### config.mk
export PLATFORM = asap7
export DESIGN_NAME = mig_seq_eval
export DESIGN_NICKNAME = d
export VERILOG_FILES = /design/src/rtl/mig_pkg.sv /design/src/rtl/mig_gate_ram.sv /design/src/rtl/mig_seq_eval.sv
export SDC_FILE = /design/constraint.sdc
export NUM_CORES = 1
export LEC_CHECK = 0
export ABC_CLOCK_PERIOD_IN_PS = 1920
export BUFFER_PORTS_ARGS = -buffer_cell BUFx2_ASAP7_75t_R
export CAP_MARGIN = 20
export CELL_PAD_IN_SITES_DETAIL_PLACEMENT = 2
export CELL_PAD_IN_SITES_GLOBAL_PLACEMENT = 2
export CORE_MARGIN = 1.2
export CORE_UTILIZATION = 43
export CORNER = TC
export DETAILED_ROUTE_END_ITERATION = 8
export MAX_ROUTING_LAYER = M5
export PLACE_DENSITY_LB_ADDON = 0.1
export SETUP_SLACK_MARGIN = 50.0
export SLEW_MARGIN = 30
export SYNTH_ARGS = -nofsm -noshare
export SYNTH_HDL_FRONTEND = slang
export SYNTH_HIERARCHICAL = 1
export SYNTH_MINIMUM_KEEP_SIZE = 0
export SYNTH_SLANG_ARGS = --single-unit
### constraint.sdc
# times in ps, capacitances in fF
create_clock -name clk -period 1920 [get_ports clk]
set_input_delay 288 -clock clk [delete_from_list [all_inputs] [get_ports clk]]
set_output_delay 288 -clock clk [all_outputs]
set_load 3 [all_outputs]
### src/rtl/mig_pkg.sv
// Shared types for the sequential majority-inverter-graph evaluator.
// Selects are stored at a fixed maximum width so the gate record is parameter-free.
package mig_pkg;

    // Wide enough for 1 + 10 inputs + 64 gates = 75 select codes.
    localparam int SEL_MAX_W  = 7;
    localparam int SEL_CONST0 = 0;
    localparam int SEL_X_BASE = 1;

    typedef struct packed {
        logic [SEL_MAX_W-1:0] sel_c;
        logic [SEL_MAX_W-1:0] sel_b;
        logic [SEL_MAX_W-1:0] sel_a;
        logic                 inv_c;
        logic                 inv_b;
        logic                 inv_a;
    } gate_cfg_t;

    typedef enum logic [1:0] {
        ST_IDLE = 2'd0,
        ST_EVAL = 2'd1,
        ST_DONE = 2'd2
    } state_t;

    function automatic logic maj3(input logic a, input logic b, input logic c);
        return (a & b) | (a & c) | (b & c);
    endfunction

endpackage

### src/rtl/mig_gate_ram.sv
// Gate netlist store: one configuration record per majority gate.
// Synchronous write, asynchronous read, cleared to all-const0 selects on reset.
module mig_gate_ram
    import mig_pkg::*;
#(
    parameter int NUM_GATES = 8,
    parameter int GA_W      = 3
) (
    input  logic            clk_i,
    input  logic            rst_ni,
    input  logic            we_i,
    input  logic [GA_W-1:0] wr_addr_i,
    input  gate_cfg_t       wr_data_i,
    input  logic [GA_W-1:0] rd_addr_i,
    output gate_cfg_t       rd_data_o
);

    gate_cfg_t mem_q [NUM_GATES];

    // Write one gate record; out-of-range addresses are dropped.
    always_ff @(posedge clk_i or negedge rst_ni) begin
        if (!rst_ni) begin
            for (int i = 0; i < NUM_GATES; i++) begin
                mem_q[i] <= '0;
            end
        end else if (we_i && (int'(wr_addr_i) < NUM_GATES)) begin
            mem_q[wr_addr_i] <= wr_data_i;
        end
    end

    assign rd_data_o = mem_q[rd_addr_i];

endmodule

### src/rtl/mig_seq_eval.sv
// Sequential MIG evaluator: one majority gate per cycle over a loaded netlist,
// for a single input vector or a full truth-table sweep.
module mig_seq_eval
    import mig_pkg::*;
#(
    parameter  int NUM_INPUTS = 7,
    parameter  int NUM_GATES  = 8,
    localparam int SEL_W      = $clog2(1 + NUM_INPUTS + NUM_GATES),
    localparam int GA_W       = (NUM_GATES > 1) ? $clog2(NUM_GATES) : 1,
    localparam int TT_W       = 2 ** NUM_INPUTS
) (
    input  logic                  clk,
    input  logic                  rst_n,
    input  logic                  cfg_we,
    input  logic [GA_W-1:0]       cfg_addr,
    input  logic [3*SEL_W-1:0]    cfg_sel,
    input  logic [2:0]            cfg_inv,
    input  logic [GA_W:0]         cfg_ngates,
    input  logic [SEL_W-1:0]      cfg_out_sel,
    input  logic                  cfg_out_inv,
    input  logic                  in_valid,
    output logic                  in_ready,
    input  logic                  in_mode,
    input  logic [NUM_INPUTS-1:0] in_x,
    output logic                  out_valid,
    input  logic                  out_ready,
    output logic                  out_bit,
    output logic [TT_W-1:0]       out_tt,
    output logic                  ref_err
);

    state_t                state_q;
    logic [GA_W:0]         g_q;
    logic [NUM_INPUTS-1:0] pat_q;
    logic                  mode_q;
    logic [NUM_GATES-1:0]  gv_q;
    logic [GA_W:0]         ngates_q;
    logic [SEL_W-1:0]      out_sel_q;
    logic                  out_inv_q;
    logic                  out_valid_q;
    logic                  out_bit_q;
    logic [TT_W-1:0]       out_tt_q;
    logic                  ref_err_q;
    logic                  in_ready_q;

    logic                  cfg_wr;
    gate_cfg_t             cfg_gc;
    gate_cfg_t             gc;
    logic [GA_W-1:0]       ga;
    logic [GA_W:0]         ngates_d;

    logic [1:0]            opa;
    logic [1:0]            opb;
    logic [1:0]            opc;
    logic [1:0]            opo;
    logic                  has_g;
    logic                  last_g;
    logic                  gate_v;
    logic                  obit;
    logic                  op_err;
    logic [NUM_GATES-1:0]  gv_nx;

    // Resolve one select to {err, value}: gates at or past lim read as 0 with err.
    function automatic logic [1:0] op_val(
        input logic [SEL_MAX_W-1:0]  s,
        input int                    lim,
        input logic [NUM_INPUTS-1:0] x,
        input logic [NUM_GATES-1:0]  gv
    );
        int         si;
        logic [1:0] r;
        si = int'(s);
        r  = 2'b00;
        if (si == SEL_CONST0) begin
            r = 2'b00;
        end else if (si > NUM_INPUTS + NUM_GATES) begin
            r = 2'b10;
        end
        for (int k = 0; k < NUM_INPUTS; k++) begin
            if (si == SEL_X_BASE + k) begin
                r = {1'b0, x[k]};
            end
        end
        for (int k = 0; k < NUM_GATES; k++) begin
            if (si == SEL_X_BASE + NUM_INPUTS + k) begin
                r = (k < lim) ? {1'b0, gv[k]} : 2'b10;
            end
        end
        return r;
    endfunction

    assign cfg_wr = cfg_we && (state_q == ST_IDLE);
    assign ga     = g_q[GA_W-1:0];

    assign ngates_d = (cfg_ngates > (GA_W+1)'(NUM_GATES))
                    ? (GA_W+1)'(NUM_GATES) : cfg_ngates;

    // Widen the incoming operand selects into the stored gate record.
    always_comb begin
        cfg_gc       = '0;
        cfg_gc.sel_a = SEL_MAX_W'(cfg_sel[SEL_W-1:0]);
        cfg_gc.sel_b = SEL_MAX_W'(cfg_sel[2*SEL_W-1:SEL_W]);
        cfg_gc.sel_c = SEL_MAX_W'(cfg_sel[3*SEL_W-1:2*SEL_W]);
        cfg_gc.inv_a = cfg_inv[0];
        cfg_gc.inv_b = cfg_inv[1];
        cfg_gc.inv_c = cfg_inv[2];
    end

    mig_gate_ram #(
        .NUM_GATES (NUM_GATES),
        .GA_W      (GA_W)
    ) u_ram (
        .clk_i     (clk),
        .rst_ni    (rst_n),
        .we_i      (cfg_wr),
        .wr_addr_i (cfg_addr),
        .wr_data_i (cfg_gc),
        .rd_addr_i (ga),
        .rd_data_o (gc)
    );

    // Evaluate the current gate and, on the last one, the output signal.
    always_comb begin
        opa    = op_val(gc.sel_a, int'(g_q), pat_q, gv_q);
        opb    = op_val(gc.sel_b, int'(g_q), pat_q, gv_q);
        opc    = op_val(gc.sel_c, int'(g_q), pat_q, gv_q);
        gate_v = maj3(opa[0] ^ gc.inv_a,
                      opb[0] ^ gc.inv_b,
                      opc[0] ^ gc.inv_c);
        has_g  = (ngates_q != '0);
        last_g = !has_g || (g_q == ngates_q - (GA_W+1)'(1));
        gv_nx  = gv_q;
        if (has_g) begin
            gv_nx[ga] = gate_v;
        end
        opo    = op_val(SEL_MAX_W'(out_sel_q), int'(ngates_q),
                        pat_q, gv_nx);
        obit   = opo[0] ^ out_inv_q;
        op_err = has_g && (opa[1] | opb[1] | opc[1]);
    end

    // Control FSM with config latch, evaluation sequencing and result registers.
    always_ff @(posedge clk or negedge rst_n) begin
        if (!rst_n) begin
            state_q     <= ST_IDLE;
            g_q         <= '0;
            pat_q       <= '0;
            mode_q      <= 1'b0;
            gv_q        <= '0;
            ngates_q    <= '0;
            out_sel_q   <= '0;
            out_inv_q   <= 1'b0;
            out_valid_q <= 1'b0;
            out_bit_q   <= 1'b0;
            out_tt_q    <= '0;
            ref_err_q   <= 1'b0;
            in_ready_q  <= 1'b1;
        end else begin
            unique case (state_q)
                ST_IDLE: begin
                    if (cfg_we) begin
                        ngates_q  <= ngates_d;
                        out_sel_q <= cfg_out_sel;
                        out_inv_q <= cfg_out_inv;
                        if (cfg_addr == '0) begin
                            ref_err_q <= 1'b0;
                        end
                    end
                    if (in_valid) begin
                        mode_q     <= in_mode;
                        pat_q      <= in_mode ? '0 : in_x;
                        out_tt_q   <= '0;
                        g_q        <= '0;
                        in_ready_q <= 1'b0;
                        state_q    <= ST_EVAL;
                    end
                end
                ST_EVAL: begin
                    gv_q <= gv_nx;
                    if (op_err || (last_g && opo[1])) begin
                        ref_err_q <= 1'b1;
                    end
                    if (!last_g) begin
                        g_q <= g_q + (GA_W+1)'(1);
                    end else begin
                        g_q <= '0;
                        if (!mode_q) begin
                            out_bit_q <= obit;
                            state_q   <= ST_DONE;
                        end else begin
                            out_tt_q[pat_q] <= obit;
                            if (pat_q == '1) begin
                                state_q <= ST_DONE;
                            end else begin
                                pat_q <= pat_q + NUM_INPUTS'(1);
                            end
                        end
                    end
                end
                ST_DONE: begin
                    if (!out_valid_q) begin
                        out_valid_q <= 1'b1;
                    end else if (out_ready) begin
                        out_valid_q <= 1'b0;
                        in_ready_q  <= 1'b1;
                        state_q     <= ST_IDLE;
                    end
                end
                default: begin
                    state_q <= ST_IDLE;
                end
            endcase
        end
    end

    assign in_ready  = in_ready_q;
    assign out_valid = out_valid_q;
    assign out_bit   = out_bit_q;
    assign out_tt    = out_tt_q;
    assign ref_err   = ref_err_q;

endmodule

# After elaboration in Yosys (flattened, before gate mapping)
# Cells that the tools add are included.
[word_totals]
wordCells = 331
ff_bits = 355
output_inout_bits = 132
inputBits = 40
[classes]
n_eq_ne = 74
n_mux = 126
n_bitwise = 14
magnitude_cmp = 27
reduce_logical = 26
add_sub_neg = 3
[op_table]
columns = ["cell", "count"]
rows = [
  ["128-bit 2-to-1 mux", 3],
  ["128-bit one-hot mux with 2 select lines", 1],
  ["192-bit bitwise mux", 1],
  ["2-bit 2-to-1 mux", 87],
  ["7-bit by 5-bit equality test with 1-bit output (second input constant)", 24],
  ["128-bit bitwise mux", 1],
  ["7-bit by 4-bit equality test with 1-bit output (second input constant)", 12],
  ["24-bit binary-select mux with 3-bit select", 1],
  ["24-bit demux with 3-bit select", 1],
  ["24-bit 2-to-1 mux", 3],
  ["7-bit by 3-bit equality test with 1-bit output (second input constant)", 6],
  ["7-bit 2-to-1 mux", 5],
  ["4-bit equality test (second input constant)", 8],
  ["3-bit by 4-bit < comparator with 1-bit output (first input constant)", 8],
  ["7-bit by 2-bit equality test with 1-bit output (second input constant)", 3],
  ["7-bit by 4-bit greater-than comparator with 1-bit output (second input constant)", 3],
  ["7-bit zero test", 3],
  ["4-bit by 3-bit equality test with 1-bit output (second input constant)", 4],
  ["1-bit by 4-bit < comparator with 1-bit output (first input constant)", 4],
  ["2-bit by 4-bit < comparator with 1-bit output (first input constant)", 4],
  ["2-bit != test (second input constant)", 8],
  ["7-bit one-hot mux with 2 select lines", 1],
  ["4-bit 2-to-1 mux", 3],
  ["4-bit AND reduction", 3],
  ["other kinds (41)", 73],
]

# Depth between registers and ports, before layout
# Gate-level depths: netlist of run 1.
[depth]
word_depth = 42
depth_mapped = 20
mapped_depth_nobuf = 15

# Cells and area by module
# The synthesis of run 1 kept the hierarchy.
[modules_own_cells]
columns = ["module", "n_inst", "seq_area_each_um2", "area_per_inst_um2", "cells_per_inst"]
rows = [
  ["mig_seq_eval", 1, 61.790, 166.183, 1347],
  ["mig_gate_ram", 1, 72.783, 142.432, 976],
]

# Worst setup path after synthesis of run 1
# No wires, ideal clock.
[synth_timing]
path_kind = "register -> register"
startpoint = "reg g_q[1]"
endpoint = "reg out_bit_q (netlist: out_bit)"
setup_time_ps = 18.8
stages_incl_launch_ff = 21
period_less_slack_ps = 689.9
t_arrival_ps = 671.1
path_buffers = 5
required_time_ps = 1901.2
slack_ps = 1230.1
path_cell_list = "DFFASRHQNx1 BUFx2 INVx1 INVx2 AND2x2 BUFx2 OA211x2 OR4x1 OR3x1 BUFx2 OR5x1 AO21x1 NAND2x1 AOI211x1 OR4x1 AO221x1 OA211x2 XOR2x2 BUFx3 BUFx3 OA21x2"
[synth_lines]
columns = ["element", "line", "rtl"]
rows = [
  ["from (decl)", "mig_seq_eval.sv:33", "logic [GA_W:0] g_q;"],
  ["from (signal assigned)", "mig_seq_eval.sv:184", "g_q <= g_q + (GA_W+1)'(1);"],
  ["to (signal assigned)", "mig_seq_eval.sv:188", "out_bit_q <= obit;"],
  ["to (decl)", "mig_seq_eval.sv:41", "logic out_bit_q;"],
]

==> out/metrics.yaml, run 1 <==
cp_common_cell: "AO221x1"
synth-main-ff-cell: "DFFASRHQNx1"
final_cell_mix: "394 x AO21x1, 355 x DFFASRHQNx1, 355 x TIEHIx1"
critical_path.max_fanout: 38
p_comb_frac: 0.555
portBuffers: 171
routabilityCongestion: 0.6315
grt_remaining_overflow: 0
diodes: 0
post_cts_resized: 0
clkLatencyLatePin_ps: 96
grt_pass1_wl_um: 12390
cp-end-kind: "flip-flop"
min_path_type: "reg2reg"
slew_viol_final: 0
drive_above_1_share: 0.1795
netlist_area_sq_um: 308.6
p_sw_frac: 0.4550
cts_setup_buffers: 0
sequentialPowerShare: 0.311
power_leakage_nw: 240.3
holdBufCountCts: 0
critPathSlowestCell: "DFFASRHQNx1"
grt_use_total: 0.1434
dp_slack_ps: 886.4
fin_tns_setup_ps: 0
m2_length_um: 3130
arrival_ps: 1120
post-route-util: 0.4900
postPlaceCellArea_sq_um: 333.5
clock-sinks: 355
via_count: 22950
worst_pin_slew_ps: 216.0
path_buf_inv: 5
design_area_sq_um: 346.6
critPathKind: "reg2reg"
holdPathEnd: "ref_err"
ys_warn_count: 33
coreArea_sq_um: 707.3
internal_power_uw: 677.5
cp_top_family: "buffers and inverters"
start_util: 0.4363
dpl.hpwl_um: 5307
crit_required_ps: 1992
synthCells: 2323
hold_depth: 2
die_h_um: 29.19
synth_cell_types: 43
die_area_sq_um: 852.1
routed_via_density: 7.543
drc_errors: 0
reg2reg_to: "out_tt[20]"
rows: 98
grt_max_degree: 169
avgSynthCellArea_sq_um: 0.1329
setup_viol_count_final: 0
root_buffer: "BUFx8"
fin_ws_ps: 871.5
cp.depth: 17
min-delay-start: "ref_err"
path_cells: "INVx1, NOR2x1, OA211x2, OR4x1, INVx1, NAND2x1, AO221x1, AO32x1, AO221x1, OR4x1, AO221x1, OA211x2, XOR2x2, BUFx3, BUFx16f, BUFx12, AO21x1"
power_switching_uw: 565.9
clockBufferDepth: 3
routed_wl_um: 8115
antenna_left: 0
ys_seq_area_frac: 0.4361
synthArstFlopShare: 1.000
min_period_ps: 1049
cts_buffers: 21
finalCritPeriodShare: 0.5461
rsz0062_at_grt: "false"
ir_worst_vdd_v: 0.001951
reg2reg_setup_slack_ps: 871
r2r-start: "g_q[2]"
firstDrtPassIters: 4
synth-seq-cells: 355
drv_cap: 0
maxSlewHeadroom: 0.3251
tritoncts: "done"
area_delta_synth_final_pct: 12.29
fmaxAchievable_ghz: 0.9537
cp-start-kind: "flip-flop"
grt_pass1_vias: 22210
m3_length_um: 4376
final_nets: 2821
clk_pin_slew_worst_paths_ps: 17
io-pin-count: 172
clockPowerShare: 0.134
drt_iter0_drc: 627
mostFrequentLayoutCell: "AO21x1"
h-tree-depth: 1
die_w_um: 29.19
skew_ps: 11.14
m4_wirelength_um: 432
routedWlPerCell_um: 2.668
power.density_mw_per_mm2: 3589
finalHoldViolations: 0
status: "finished, final reports clean"
rr_worst_depth: 17
slowest_delay_ps: 123
fill_cells: 4792
## cells in the mapped netlist (2+ instances only)
cell         instances  share of area
OR3x1               32         0.0091
XOR2x2               3         0.0016
OR4x1               43          0.014
INVx1              285          0.040
TIEHIx1              2        0.00028
AOI21x1            101          0.038
OAI22x1              4         0.0019
AO21x1             394           0.11
AO211x2              2         0.0015
BUFx3               34         0.0096
NAND2x1            173          0.049
OAI21x1              5         0.0019
NOR3x1               5         0.0026
AND3x1              85          0.024
AND2x2              39          0.011
BUFx4f               5         0.0019
NOR2x1             199          0.056
BUFx2              147          0.035
AO221x1              6         0.0028
AO32x1              45          0.017
OA211x2            116          0.044
OA21x2              60          0.020
OA22x2               3         0.0014
AND4x1             115          0.038
AO22x1               4         0.0017
OR2x2               14         0.0040
DFFASRHQNx1        355           0.44
AND5x1               2        0.00076
AO33x2               2        0.00094
AOI211x1             2         0.0011
OR5x1               11         0.0042
BUFx6f              10         0.0047
BUFx12f             10         0.0085
## sequential cells by signal (all words and copies together), names as in the netlist
name / flops
in_ready: 1
out_sel_q: 4
gv_q: 8
u_ram/mem_q: 192
mode_q: 1
ref_err: 1
out_inv_q: 1
state_q: 2
pat_q: 7
out_valid: 1
out_bit: 1
g_q: 4
ngates_q: 4
out_tt: 128
## power by group through the flow
stage | sequential, mW | combinational [mW] | clock [mW]
floorplan | 0.366 | 0.628 | 0
global placement | 0.389 | 0.640 | 0
detailed placement | 0.391 | 0.672 | 0
CTS | 0.387 | 0.675 | 0.168
global route | 0.393 | 0.723 | 0.174
finish | 0.387 | 0.691 | 0.166
## cell families (layout without fill, tap and decap cells)
group / count (synthesis) / count (layout) / share of synthesized area
buffers and inverters: 492 / 541 / 0.1001
flip-flops: 355 / 355 / 0.4361
AO/OA/AOI/OAI: 749 / 749 / 0.2470
AND/OR/NAND/NOR: 719 / 719 / 0.2139
adder cells (fa/ha/maj): 1 / 1 / 0.0004252
other: 3 / 427 / 0.0004252
XOR/XNOR: 4 / 4 / 0.002079
## metrics by stage
| step | hold slack, ps | cells | total power, mW |
|---|---|---|---|
| floorplan | 66.60 | 2747 | 0.9941 |
| global placement | 68.62 | 2982 | 1.029 |
| detailed placement | 70.93 | 2992 | 1.064 |
| CTS | 70.88 | 3030 | 1.230 |
| global route | 72.43 | 3042 | 1.290 |
| finish | 70.08 | 3042 | 1.244 |
## worst max path at each step
| stage | startpoint | endpoint | slack, ps |
|---|---|---|---|
| final | g_q[2] | out_tt[20] | 871 |
| after CTS | g_q[2] | out_tt[20] | 877 |
| after global placement | g_q[0] | out_tt[107] | 904 |
| after global routing | g_q[2] | out_tt[20] | 836 |
| after detailed placement | g_q[2] | out_tt[19] | 886 |
| after floorplan | g_q[1] | out_bit | 1230 |
## metal layers
metal  global-route usage  part of all wire
M7                      -                 0
M4                0.01254             0.053
M6                      -                 0
M5                0.01554             0.021
M2                 0.2507              0.39
M3                 0.2517              0.54
## worst register-to-register path, stage delays in order (launching register included)
cell	delay, ps
DFFASRHQNx1	123
INVx1	80
NOR2x1	103
OA211x2	87
OR4x1	73
INVx1	59
NAND2x1	15
AO221x1	30
AO32x1	34
AO221x1	42
OR4x1	46
AO221x1	32
OA211x2	38
XOR2x2	75
BUFx3	71
BUFx16f	46
BUFx12	47
AO21x1	27
## final cells by class
type / count / area [sq um] / share of cell area
timing repair buffer: 217 / 22.16 / 0.06395
sequential: 355 / 134.6 / 0.3883
multi-input combinational: 1473 / 143.0 / 0.4127
clock buffer: 27 / 7.436 / 0.02146
tap: 246 / 7.173 / 0.02070
tie: 427 / 18.68 / 0.05389
clock inverter: 11 / 0.9331 / 0.002693
inverter: 286 / 12.57 / 0.03627
Note: power is estimated with default switching activity, not from simulation.
==> run 2, diff against run 1 <==
- ABC_CLOCK_PERIOD_IN_PS: 1920 -> 1100
- CORE_UTILIZATION: 43 -> 41
- clock period: 1920 -> 1100 ps (I/O delays scaled with it)
==> out/metrics.yaml, run 2 (synthesis results as in run 1) <==
min_path_type: "reg2reg"
ir_worst_vdd_v: 0.003606
routed_via_density: 7.575
clock-sinks: 355
drt_iter0_drc: 556
cts_setup_buffers: 0
io-pin-count: 172
mostFrequentLayoutCell: "AO21x1"
m2_length_um: 3333
m4_wirelength_um: 412
post_cts_resized: 0
internal_power_mw: 1.197
firstDrtPassIters: 4
fmaxAchievable_ghz: 1.090
largest_reg_flops: 192
status: "finished, final reports clean"
area_delta_synth_final_pct: 11.82
finalCritPeriodShare: 0.8338
via_count: 23130
routedWlPerCell_um: 2.681
slew_viol_final: 0
power_switching_uw: 984.1
die_area_sq_um: 890.1
final_cell_mix: "394 x AO21x1, 355 x DFFASRHQNx1, 355 x TIEHIx1"
fin_tns_setup_ps: 0
drive_above_1_share: 0.1807
min_period_ps: 917.2
cp-start-kind: "flip-flop"
diodes: 0
portBuffers: 171
antenna_left: 0
routabilityCongestion: 0.6471
sequentialPowerShare: 0.308
setup_viol_count_final: 0
clk_pin_slew_worst_paths_ps: 16
clockPowerShare: 0.144
start_util: 0.4134
critPathKind: "reg2reg"
die_w_um: 29.84
worst_pin_slew_ps: 224.1
maxSlewHeadroom: 0.2998
grt_max_degree: 104
skew_ps: 10.81
routed_wl_um: 8186
coreArea_sq_um: 746.6
arrival_ps: 987
power.density_mw_per_mm2: 6321
cts_buffers: 22
clkLatencyLatePin_ps: 95
root_buffer: "BUFx8"
final_nets: 2826
m3_length_um: 4310
dpl.hpwl_um: 5463
clockBufferDepth: 3
die_h_um: 29.84
rsz0062_at_grt: "false"
p_sw_frac: 0.4511
whs_ps: 70.83
drc_errors: 0
crit_required_ps: 1170
largest_register: "u_ram/mem_q"
rows: 101
power_leakage_nw: 236.9
critical_path.max_fanout: 72
holdBufCountCts: 0
highest_layer: "M5"
cp-end-kind: "flip-flop"
finalHoldViolations: 0
h-tree-depth: 1
tritoncts: "done"
grt_pass1_wl_um: 12470
p_comb_frac: 0.547
grt_pass1_vias: 22120
drv_cap: 0
grt_use_total: 0.1392
grt_remaining_overflow: 0
[run 2: cell types whose count changed in the layout (fill, tap and decap cells not counted), sizes merged]
cell	before	now
BUF	244	256
INV	297	289
[run 2: layout make-up]
| cell class | instances | area [sq um] |
|---|---|---|
| tap | 253 | 7.377 |
| clock inverter | 3 | 0.2479 |
| sequential | 355 | 134.6 |
| timing repair buffer | 221 | 19.45 |
| tie | 427 | 18.68 |
| inverter | 286 | 12.57 |
| fill | 4968 | 401.5 |
| multi-input combinational | 1473 | 143.0 |
| clock buffer | 35 | 9.171 |
[run 2: routing by layer]
metal / GRT usage / vias to the layer above
M1: - / 8462
M2: 0.2524 / 13630
M3: 0.2396 / 909
M4: 0.01202 / 126
M5: 0.01147 / 0
M6: - / 0
M7: - / -
[run 2: worst paths after layout]
kind,from,endpoint,slack (ps),depth (start not counted)
worst min register to register,ref_err,ref_err,71,2
min in group asynchronous,rst_n,out_tt[104],77,1
worst max register to register,g_q[0],out_tt[104],183,16
max in group asynchronous,rst_n,pat_q[0],805,2
worst min-delay path,ref_err,ref_err,71,2
worst max-delay path,g_q[0],out_tt[104],183,16
[run 2: worst max-delay path, cell delays in order (launching register included)]
cell         delay, ps
DFFASRHQNx1        111
INVx4               78
BUFx3               74
NAND2x1             16
OA211x2             41
OR4x1               71
INVx1               53
NAND2x1             15
AO221x1             30
AO32x1              35
AO221x1             42
OR4x1               45
AO221x1             32
OA211x2             38
XOR2x2              85
BUFx10              59
AO21x1              29
[run 2: stage by stage]
step	cells	cell area, sq um	power (mW)	utilization	setup WS [ps]
floorplan	2747	327.2	1.735	-	410.1
global placement	3002	332.4	1.821	0.4453	224.7
detailed placement	3008	333.7	1.847	0.4469	204.9
CTS	3046	343.1	2.162	0.4595	197.6
global route	3053	345.1	2.265	0.4622	155.3
finish	3053	345.1	2.181	0.4622	182.8
[run 2: power by group through the flow]
stage               registers [mW]  logic (mW)  clock network, mW
global placement             0.678        1.14                  0
global route                 0.683        1.25              0.331
finish                       0.673        1.19              0.315
detailed placement           0.680        1.17                  0
CTS                          0.673        1.17              0.318
floorplan                    0.638        1.10                  0
==> run 3, diff against run 2 <==
- ABC_CLOCK_PERIOD_IN_PS: 1100 -> 930
- clock period: 1100 -> 930 ps (I/O delays scaled with it)
==> out/metrics.yaml, run 3 (synthesis results as in run 1) <==
ir_worst_vdd_v: 0.003441
routabilityCongestion: 0.6325
portBuffers: 171
die_area_sq_um: 890.1
routed_via_density: 7.575
io-pin-count: 172
m4_wirelength_um: 384
finalHoldViolations: 0
slowest_delay_ps: 112
dpl.hpwl_um: 5524
power_leakage_nw: 236.8
via_count: 23110
reg2reg_to: "out_tt[82]"
crit_required_ps: 1004
tritoncts: "done"
clk_pin_slew_worst_paths_ps: 18
maxSlewHeadroom: 0.3463
routedWlPerCell_um: 2.718
die_h_um: 29.84
grt_max_degree: 113
min_period_ps: 826.1
grt_remaining_overflow: 0
instances_no_fill: 3050
setup_viol_count_final: 0
post_cts_resized: 0
finalCritPeriodShare: 0.8883
critical_path.max_fanout: 39
drc_errors: 0
grt_pass1_vias: 22100
cts_buffers: 22
power.density_mw_per_mm2: 7444
clock-sinks: 355
cp-start-kind: "flip-flop"
min_path_type: "in2async"
drive_above_1_share: 0.1798
start_util: 0.4134
m2_length_um: 3292
drv_cap: 0
fin_tns_setup_ps: 0
grt_use_total: 0.1412
cp-end-kind: "flip-flop"
clkLatencyLatePin_ps: 95
antenna_left: 0
skew_ps: 10.41
largest_register: "u_ram/mem_q"
coreArea_sq_um: 746.6
startpoint: "g_q[0]"
holdBufCountCts: 0
cp_top_family: "simple AND/OR/NAND/NOR gates"
area_delta_synth_final_pct: 11.80
path_cells: "INVx4, BUFx3, NAND2x1, OA211x2, OR4x1, OR3x1, OR5x1, OA33x2, NAND2x1, AOI211x1, OR4x1, AO221x1, OA211x2, XOR2x2, BUFx3, AO21x1"
r2r-start: "g_q[0]"
root_buffer: "BUFx8"
firstDrtPassIters: 4
worst_pin_slew_ps: 209.2
mostFrequentLayoutCell: "AO21x1"
cts_setup_buffers: 0
numPlacedInstances: 3009
largest_reg_flops: 192
reg2reg_setup_slack_ps: 104
slew_viol_final: 0
arrival_ps: 900
grt_pass1_wl_um: 12580
fmaxAchievable_ghz: 1.211
final_nets: 2824
path_buf_inv: 3
rsz0062_at_grt: "false"
clockBufferDepth: 3
rr_worst_depth: 16
m3_length_um: 4457
status: "finished, final reports clean"
routed_wl_um: 8290
total_power_mw: 2.568
whs_ps: 47.34
rows: 101
die_w_um: 29.84
critPathSlowestCell: "DFFASRHQNx1"
drt_iter0_drc: 581
diodes: 0
h-tree-depth: 1
final_cell_mix: "394 x AO21x1, 355 x DFFASRHQNx1, 355 x TIEHIx1"
critPathKind: "reg2reg"
[run 3: cell types whose count changed in the layout (fill, tap and decap cells not counted), moves of 2 or more]
cell	before	now
BUFx24	1	5
BUFx10	9	6
BUFx16f	26	23
BUFx3	31	28
BUFx2	171	173
INVx4	1	3
[run 3: cell type report]
class | count | area, sq um
clock buffers | 32 | 8.325
clock inverters | 5 | 0.4374
fillers | 4941 | 401.6
inverters | 286 | 12.57
multi-input cells | 1473 | 143.0
flip-flops and latches | 355 | 134.6
well taps | 253 | 7.377
tie cells | 427 | 18.68
repair buffers | 219 | 20.03
[run 3: worst max path at each step]
stage | cells past startpoint | endpoint | slack [ps]
floorplan | 20 | out_bit | 240
global route | 16 | out_tt[10] | 79
CTS | 15 | out_tt[78] | 110
global placement | 15 | out_tt[19] | 126
finish | 16 | out_tt[82] | 104
detailed placement | 16 | out_tt[22] | 117
[run 3: through the flow]
step	worst slack, ps	utilization	area, sq um
floorplan	240.1	-	327.2
global placement	125.8	0.4452	332.4
detailed placement	116.6	0.4482	334.6
CTS	110.0	0.4599	343.4
global route	79.34	0.4621	345.0
finish	103.9	0.4621	345.0
[run 3: metal layers]
| metal | GRT usage | up-vias | share of wire |
|---|---|---|---|
| M2 | 0.2507 | 13620 | 0.40 |
| M1 | - | 8457 | - |
| M7 | - | - | 0 |
| M6 | - | 0 | 0 |
| M5 | 0.01357 | 0 | 0.019 |
| M3 | 0.2463 | 888 | 0.54 |
| M4 | 0.01219 | 136 | 0.046 |
[run 3: power by group]
group	switching (mW)	total, mW	internal, mW
clock	0.167	0.355	0.189
sequential	0.165	0.793	0.628
combinational	0.838	1.42	0.582
